==> config.mk <==
export PLATFORM = asap7
export DESIGN_NAME = if_fetch_stage
export DESIGN_NICKNAME = d
export VERILOG_FILES = /design/src/rtl/if_fetch_stage.sv
export SDC_FILE = /design/constraint.sdc
export NUM_CORES = 1
export LEC_CHECK = 0
export ABC_AREA = 1
export BUFFER_PORTS_ARGS = -buffer_cell BUFx2_ASAP7_75t_R
export CAP_MARGIN = 20
export CORE_MARGIN = 1.5
export CORE_UTILIZATION = 57
export CORNER = WC
export DETAILED_ROUTE_END_ITERATION = 7
export PLACE_DENSITY_LB_ADDON = 0.15
export SYNTH_ARGS = -nofsm -noshare
export SYNTH_HDL_FRONTEND = slang
export SYNTH_SLANG_ARGS = --single-unit
==> constraint.sdc <==
# times in ps, capacitances in fF
create_clock -name clk -period 460 [get_ports clk]
set_input_delay 46 -clock clk [delete_from_list [all_inputs] [get_ports clk]]
set_output_delay 46 -clock clk [all_outputs]
set_load 0.5 [all_outputs]
==> src/rtl/if_fetch_stage.sv <==
`default_nettype none
// ============================================================================
// Module   : if_fetch_stage
// Brief    : Instruction fetch stage feeding IF/ID; one outstanding imem
//            request, one-word hold buffer, redirect kills in-flight fetches.
// Revision : 1.0 - initial release
// ============================================================================
module if_fetch_stage #(
  parameter logic [31:0] RESET_PC    = 32'h0000_0000,
  parameter logic [31:0] BUBBLE_INST = 32'h0000_0013
) (
  input  logic        clk,
  input  logic        rst,
  input  logic        hazDetect_IF_ID,
  input  logic        redirect,
  input  logic [31:0] redirect_pc,
  output logic        imem_req,
  output logic [31:0] imem_addr,
  input  logic        imem_gnt,
  input  logic        imem_rvalid,
  input  logic [31:0] imem_rdata,
  output logic [31:0] pc_o,
  output logic [31:0] pcPlusFour_o,
  output logic [31:0] inst_o,
  output logic        inst_valid_o
);

  typedef enum logic [2:0] {
    S_IDLE = 3'd0,
    S_REQ  = 3'd1,
    S_WAIT = 3'd2,
    S_HOLD = 3'd3,
    S_DROP = 3'd4
  } state_t;

  state_t      r_state;
  logic [31:0] r_fpc;
  logic [31:0] r_hold;
  logic [31:0] r_pc;
  logic [31:0] r_pc4;
  logic [31:0] r_inst;
  logic        r_inst_valid;

  logic        w_consume;
  logic [31:0] w_target;
  logic [31:0] w_fpc_plus4;

  assign w_consume   = r_inst_valid & hazDetect_IF_ID & ~redirect;
  assign w_target    = redirect_pc & ~32'h0000_0003;
  assign w_fpc_plus4 = r_fpc + 32'd4;

  assign imem_req     = (r_state == S_REQ);
  assign imem_addr    = r_fpc;
  assign pc_o         = r_pc;
  assign pcPlusFour_o = r_pc4;
  assign inst_o       = r_inst;
  assign inst_valid_o = r_inst_valid;

  always_ff @(posedge clk) begin
    if (rst) begin
      r_state      <= S_IDLE;
      r_fpc        <= RESET_PC;
      r_hold       <= '0;
      r_pc         <= '0;
      r_pc4        <= '0;
      r_inst       <= BUBBLE_INST;
      r_inst_valid <= 1'b0;
    end else begin
      // Default on consume; a load in the same cycle overrides it below.
      if (w_consume) begin
        r_inst_valid <= 1'b0;
        r_inst       <= BUBBLE_INST;
      end
      if (redirect) begin
        r_inst_valid <= 1'b0;
        r_inst       <= BUBBLE_INST;
        r_hold       <= '0;
        r_fpc        <= w_target;
        case (r_state)
          S_REQ:   r_state <= imem_gnt ? S_DROP : S_REQ;
          S_WAIT:  r_state <= imem_rvalid ? S_REQ : S_DROP;
          S_DROP:  r_state <= imem_rvalid ? S_REQ : S_DROP;
          default: r_state <= S_REQ;
        endcase
      end else begin
        case (r_state)
          S_IDLE: r_state <= S_REQ;
          S_REQ: begin
            if (imem_gnt) r_state <= S_WAIT;
          end
          S_WAIT: begin
            if (imem_rvalid) begin
              if (!r_inst_valid || w_consume) begin
                r_pc         <= r_fpc;
                r_pc4        <= w_fpc_plus4;
                r_inst       <= imem_rdata;
                r_inst_valid <= 1'b1;
                r_fpc        <= w_fpc_plus4;
                r_state      <= S_REQ;
              end else begin
                r_hold  <= imem_rdata;
                r_state <= S_HOLD;
              end
            end
          end
          S_HOLD: begin
            if (w_consume) begin
              r_pc         <= r_fpc;
              r_pc4        <= w_fpc_plus4;
              r_inst       <= r_hold;
              r_inst_valid <= 1'b1;
              r_fpc        <= w_fpc_plus4;
              r_hold       <= '0;
              r_state      <= S_REQ;
            end
          end
          S_DROP: begin
            if (imem_rvalid) r_state <= S_REQ;
          end
          default: r_state <= S_IDLE;
        endcase
      end
    end
  end

endmodule
`default_nettype wire

==> results of run 1 <==
==> per-layer routing <==
metal  share of wire  GRT usage
M5             0.044     0.0298
M3              0.49      0.214
M4             0.092     0.0343
M7                 0          0
M6                 0          0
M2              0.37      0.218
==> worst max-delay path by stage <==
stage	startpoint	endpoint	depth (start not counted)
after floorplan	r_state[2]	inst_o[21]	9
after global placement	r_state[2]	pcPlusFour_o[16]	9
after detailed placement	r_state[2]	imem_addr[16]	9
after CTS	r_state[0]	imem_req	4
after global routing	r_state[2]	pc_o[12]	10
final	r_state[2]	pc_o[12]	10
==> area by class of cell <==
class,count,area share
Tie cell,6,0.00164
Clock inverter,7,0.00703
Multi-Input combinational cell,621,0.430
Inverter,174,0.0486
Timing Repair Buffer,354,0.172
Sequential cell,158,0.289
Clock buffer,24,0.0322
Tap cell,110,0.0201
==> metrics by stage <==
stage	util	area (µm²)	total power, W	TNS (ps)	instances
2_1_floorplan	-	129	0.000403	0	1027
4_1_cts	0.711	158	0.000752	0	1440
3_5_place_dp	0.649	145	0.000427	0	1307
5_1_grt	0.716	160	0.000770	-3.58	1454
6_report	0.716	160	0.000752	0	1454
3_3_place_gp	0.649	145	0.000426	0	1307
==> worst max-delay path: stages (launching register included) <==
cell and delay, ps:
DFFHQNx1 83, BUFx2 47, NAND2x2 28, NOR2x1 27
NAND2x2 23, OAI21x1 28, NOR2x2 26, BUFx6f 47
BUFx6f 48, NOR2x1 23, AOI211x1 25
==> logic make-up after synthesis <==
group | count (synthesis) | share of synthesized area
AOI/OAI and AO/OA | 288 | 0.271
xor gates and xnor gates | 16 | 0.0199
buffers and inverters | 242 | 0.111
DFF | 158 | 0.357
other | 1 | 0.000339
and+or+nand+nor | 317 | 0.241
==> state kept, by name, indices dropped and copies added (netlist names) <==
register	count
imem_addr	30
pcPlusFour_o	30
inst_valid_o	1
r_hold	32
pc_o	30
inst_o	32
r_state	3
==> power groups by stage <==
stage / Combinational (W) / Clock, W / Sequential (W)
finish: 0.0000931 / 0.000322 / 0.000336
global route: 0.0000979 / 0.000335 / 0.000337
global placement: 0.0000788 / 0 / 0.000348
floorplan: 0.0000569 / 0 / 0.000347
CTS: 0.0000910 / 0.000324 / 0.000337
detailed placement: 0.0000791 / 0 / 0.000348
==> cells in the mapped netlist, drive strengths merged (2+ instances only) <==
library cell  count  area, µm²
INV             174       7.73
AOI21           163       19.0
DFFHQN          158       46.1
NAND2           132       12.5
NOR2            120       10.7
BUF              68       6.60
AND2             42       3.67
AO21             40       3.50
AOI22            31       4.52
AOI211           30       5.25
OAI21            18       2.10
XOR2             16       2.57
NAND3            11       2.81
NOR3              4      0.642
OA21              4      0.408
OR2               3      0.262
OR3               3      0.262
AND4              2      0.204
==> repair_timing <==
item	in CTS	in global routing
setup buffers	1	2
gates resized for setup	0	5
hold endpoints to repair	109	12
endpoints found under the setup margin	17	32
hold buffers	101	12
pin swaps	0	1
==> summary.txt, run 1 <==
Run status
  • Status: complete, no violations

Global routing
  • Tot GR Track Use: 0.102
  • Largest net degree at the start of global routing: 71
  • First-pass GRT wire length: 4.35 mm
  • Grt ovf: 0
  • Vias in the first global route: 8978

Floorplan
  • FP Rows: 55
  • Die footprint: 326 µm²
  • Core area: 223 µm²
  • Die W: 18.1 µm
  • Initial Util: 0.579
  • I/O pins: 200
  • Chip height: 18.1 µm

Route
  • DRC violations left: 0
  • Initial DRT Pass Iterations: 3
  • Post-route ant nets: 0
  • DR vias/cell: 6.37
  • M3 WL: 1.34 mm
  • Routed wire per std cell: 1.87 µm
  • WL M4: 249 µm
  • DR vias: 9264
  • M2 WL: 1.01 mm
  • DRT iter0 DRCs: 128
  • Routed wire length: 2.72 mm

Synth
  • Synth Instances: 1022
  • Post-synthesis sequential area ratio: 0.357
  • Synth Register Bits: 158
  • Cell Area, Synth: 129 µm²
  • Synthesized area per cell: 0.126 µm²
  • Post-synth cell types: 30
  • Async S/R FF share, synth: 0
  • Warning count from the yosys run: 1
  • Most used DFF post-synth: DFFHQNx1

Pwr
  • Sequential Power Share: 0.447
  • Cell Pwr Density: 4710 nW/µm²
  • Share of total power in combinational logic: 0.124
  • Cell-internal power: 0.000563 W
  • Clk pwr share: 0.429
  • Max IR drop VDD: 1.80 mV
  • Leak Pwr: 2030 nW
  • Net switching power: 0.000186 W
  • Net Sw Frac: 0.248

Setup path
  • Worst R2R Setup Slack: 12 ps
  • Crit. End Element: register
  • Worst path required time: 550 ps
  • Critical path class: reg2reg
  • RR Startpoint: r_state[2]
  • Reg-to-reg endpoint: pc_o[12]
  • Worst r2r path cells: 10
  • Worst-path fanout max: 13
  • Critical path data arrival time: 538 ps
  • Worst Setup Start Kind: register

Worst hold path
  • Hold Path Sink: imem_addr[17]
  • Worst hold start: redirect_pc[17]
  • Hold path depth: 5
  • HP Class: in2reg

Timing
  • Setup ws final: 12.4 ps
  • Min cycle time layout: 448 ps
  • Maximum clock rate: 2230 MHz
  • Pin slew with the least headroom to its limit: 259 ps
  • Max-slew violation count: 0
  • Hold Fails Final Rpt: 0
  • RSZ-0062 raised after global routing: yes
  • Setup violators final: 0
  • Fin crit share: 0.973
  • Relative slew slack: 0.192
  • Worst Skew: 8.75 ps
  • Min Hold Slack: 5.39 ps

Finish
  • Multi-input logic area: 68.7 µm²
  • Fill count: 1207
  • Reg area: 46.1 µm²
  • Syn-to-layout area delta: 23.6%
  • Leading cell type in the layout, fill and taps excluded: BUFx2
  • Most frequent cells in the layout: 326 x BUFx2, 167 x INVx1, 163 x AOI21x1
  • Share of layout cells above drive strength 1: 0.362
  • Layout Nets: 1402
  • ANT cells: 0

Clock tree
  • Root Buffer: BUFx4
  • CTS tree: built
  • H-tree depth: 4
  • Latest clock arrival within the worst-skew pair: 125 ps
  • Clock Path Buffers: 2
  • Cts bufs inserted: 17
  • Clk slew on worst S/H paths: 26 ps
  • Clock Sinks: 158

Flow run
  • Number of max-cap violations: 0

Place
  • Pre-CTS WS: 5.48 ps
  • DPL Wire Length: 2.00 mm
  • Port Buf Inserts: 191
  • GPL Wtd Cong: 0.593
(Power assumes the default switching activity.)
==> inputs of run 2 (changes only) <==
Settings changed: CORE_MARGIN 1.5 to unset, CTS_CLUSTER_DIAMETER set to 20.
==> run 2 against run 1 <==
Effect of this change:
- cell area shrank 0.11%
- setup slack lost 0.95 ps
- highest routed layer unchanged
- wire length shrank 3.4%
- first-iteration DRC count grew 0.78%
- die area shrank 11%
- hold slack lost 1.2 ps
- flip-flop and latch count is the same
- sequential share of layout area is essentially flat
==> summary.txt, run 2 (synthesis results as in run 1) <==
Setup path
  • Critical path class: reg2reg
  • Worst r2r path cells: 10 (unchanged)
  • CP Cell Sequence: INVx3, BUFx6f, NAND3x2, NOR2x2, OAI21x1, NOR2x2, BUFx6f, BUFx6f, NAND2x1, AOI21x1
  • Most used cell, CP: BUFx6f
  • Crit. End Element: register
  • Crit-path slowest cell: DFFHQNx1
  • Worst Setup Start Kind: register
  • RR Startpoint: r_state[1]
  • Critical path data arrival time: 557 ps (+19 ps)
  • Worst-path fanout max: 10 (-3)
  • Worst R2R Setup Slack: 11 ps (about the same)
  • Largest delay contributor family on the critical path: buffers and inverters
  • Worst Setup SP: r_state[1]
  • CP bufs+invs: 4 (+1)
  • Worst path required time: 568 ps (+19 ps)
  • Reg-to-reg endpoint: imem_addr[15]
  • Worst path max stage delay: 102 ps (+19 ps)

Route
  • WL M4: 213 µm (-14%)
  • M2 WL: 973 µm (-3.5%)
  • Top Layer Used: M5
  • DRC violations left: 0 (unchanged)
  • Routed wire per std cell: 1.80 µm (-3.5%)
  • Initial DRT Pass Iterations: 4 (+1)
  • Routed wire length: 2.62 mm (-3.4%)
  • DR vias/cell: 6.39 (+0.31%)
  • Post-route ant nets: 0 (unchanged)
  • DR vias: 9299 (+0.38%)
  • DRT iter0 DRCs: 129 (+0.78%)
  • M3 WL: 1.32 mm (-1.0%)

Clock tree
  • Clock Path Buffers: 2 (unchanged)
  • Root Buffer: BUFx4
  • CTS tree: built
  • Clock Sinks: 158 (unchanged)
  • Clk slew on worst S/H paths: 26 ps (about the same)
  • Latest clock arrival within the worst-skew pair: 125 ps (about the same)
  • Cts bufs inserted: 17 (unchanged)
  • H-tree depth: 4 (unchanged)

Global routing
  • Grt ovf: 0 (unchanged)
  • Largest net degree at the start of global routing: 63 (-11%)
  • Vias in the first global route: 8861 (-1.3%)
  • First-pass GRT wire length: 4.15 mm (-4.6%)
  • Tot GR Track Use: 0.110 (+0.00811)

Timing
  • Hold Fails Final Rpt: 0 (unchanged)
  • Worst Skew: 8.26 ps (-0.488 ps)
  • Setup ws final: 11.5 ps (-0.947 ps)
  • Relative slew slack: 0.204 (+0.0122)
  • Max-slew violation count: 0 (unchanged)
  • Pin slew with the least headroom to its limit: 255 ps (-3.89 ps)
  • Maximum clock rate: 2230 MHz (-0.21%)
  • Min Hold Slack: 4.23 ps (-1.15 ps)
  • Fin crit share: 0.975 (+0.00206)
  • RSZ-0062 raised after global routing: yes
  • Min cycle time layout: 449 ps (+0.947 ps)
  • Setup violators final: 0 (unchanged)

Finish
  • ANT cells: 0 (unchanged)
  • Fill count: 1221 (+1.2%)
  • Layout Nets: 1402 (unchanged)
  • Reg area: 46.1 µm² (unchanged)
  • Final Util: 0.715 (-0.000785)
  • Syn-to-layout area delta: 23.5%
  • Leading cell type in the layout, fill and taps excluded: BUFx2
  • Multi-input logic area: 68.8 µm² (+0.19%)
  • Share of layout cells above drive strength 1: 0.363 (+0.00122)
  • Post-route design area: 159 µm² (-0.11%)
  • Most frequent cells in the layout: 326 x BUFx2, 167 x INVx1, 163 x AOI21x1

Place
  • DPL Wire Length: 1.86 mm (-6.6%)
  • GPL Wtd Cong: 0.572 (-3.6%)
  • Post-DP Area: 144 µm² (-0.48%)
  • Pre-CTS WS: 1.93 ps (-3.55 ps)
  • Port Buf Inserts: 191 (unchanged)

Floorplan
  • Core area: 223 µm² (unchanged)
  • I/O pins: 200 (unchanged)
  • Initial Util: 0.579 (unchanged)
  • FP Rows: 55 (unchanged)
  • Die footprint: 291 µm² (-11%)
  • Die W: 17.1 µm (-5.5%)
  • Chip height: 17.1 µm (-5.5%)

Worst hold path
  • HP Class: in2reg
  • Hold path depth: 5 (unchanged)
  • Hold Path Sink: imem_addr[21]
  • Worst hold start: redirect_pc[21]

Run status
  • Status: complete, no violations

Pwr
  • Overall power: 0.000736 W (-2.0%)
  • Leak Pwr: 2030 nW (-0.14%)
  • Cell Pwr Density: 4620 nW/µm² (-1.9%)
  • Max IR drop VDD: 2.56 mV (+42%)

Flow run
  • Number of max-cap violations: 0 (unchanged)
## run 2: cell types whose count changed in the layout (fill, tap and decap cells not counted), sizes merged
cell  before  now
BUF      378  376
INV      179  182
## run 2: what timing repair did
| item | in CTS | in global routing |
|---|---|---|
| pin swaps | 0 | 0 |
| setup endpoints to repair | 22 | 55 |
| gates resized for setup | 2 | 5 |
| hold endpoints to repair | 98 | 15 |
| setup buffers | 1 | 5 |
| hold buffers | 104 | 15 |
## run 2: power breakdown
| part | switching [W] | leakage [nW] | internal, W | total [W] |
|---|---|---|---|---|
| Sequential | 0.00000742 | 407 | 0.000329 | 0.000337 |
| Combinational | 0.0000486 | 1510 | 0.0000423 | 0.0000924 |
| Clock | 0.000138 | 111 | 0.000169 | 0.000307 |
## run 2: worst max-delay path by stage
stage,end,slack (ps),cells after the start
final,imem_addr[15],11,10
after global placement,pc_o[21],11,10
after floorplan,inst_o[21],31,9
after CTS,pc_o[27],4,10
after detailed placement,pc_o[6],2,9
after global routing,r_hold[17],-5,9
## run 2: layer usage
layer / global-route usage / vias up
M2: 0.238 / 4950
M7: 0 / -
M6: 0 / 0
M1: - / 3812
M5: 0.0363 / 0
M4: 0.0348 / 123
M3: 0.228 / 414
## run 2: worst register-to-register path, stage by stage (launching register included)
cell and delay, ps:
DFFHQNx1 102, INVx3 30, BUFx6f 36, NAND3x2 32
NOR2x2 23, OAI21x1 32, NOR2x2 30, BUFx6f 47
BUFx6f 43, NAND2x1 36, AOI21x1 22
## run 2: through the flow
step,TNS (ps),std cells
6_report,0,1455
5_1_grt,-34.6,1455
4_1_cts,0,1435
3_5_place_dp,0,1298
3_3_place_gp,0,1298
2_1_floorplan,0,1027
## run 2: area by class of cell
cell class | instances | area share
clock buffers | 22 | 0.0279
clock inverters | 10 | 0.00960
inverters | 174 | 0.0487
multi-input cells | 621 | 0.432
flip-flops and latches | 158 | 0.289
well taps | 110 | 0.0201
tie cells | 6 | 0.00165
repair buffers | 354 | 0.172
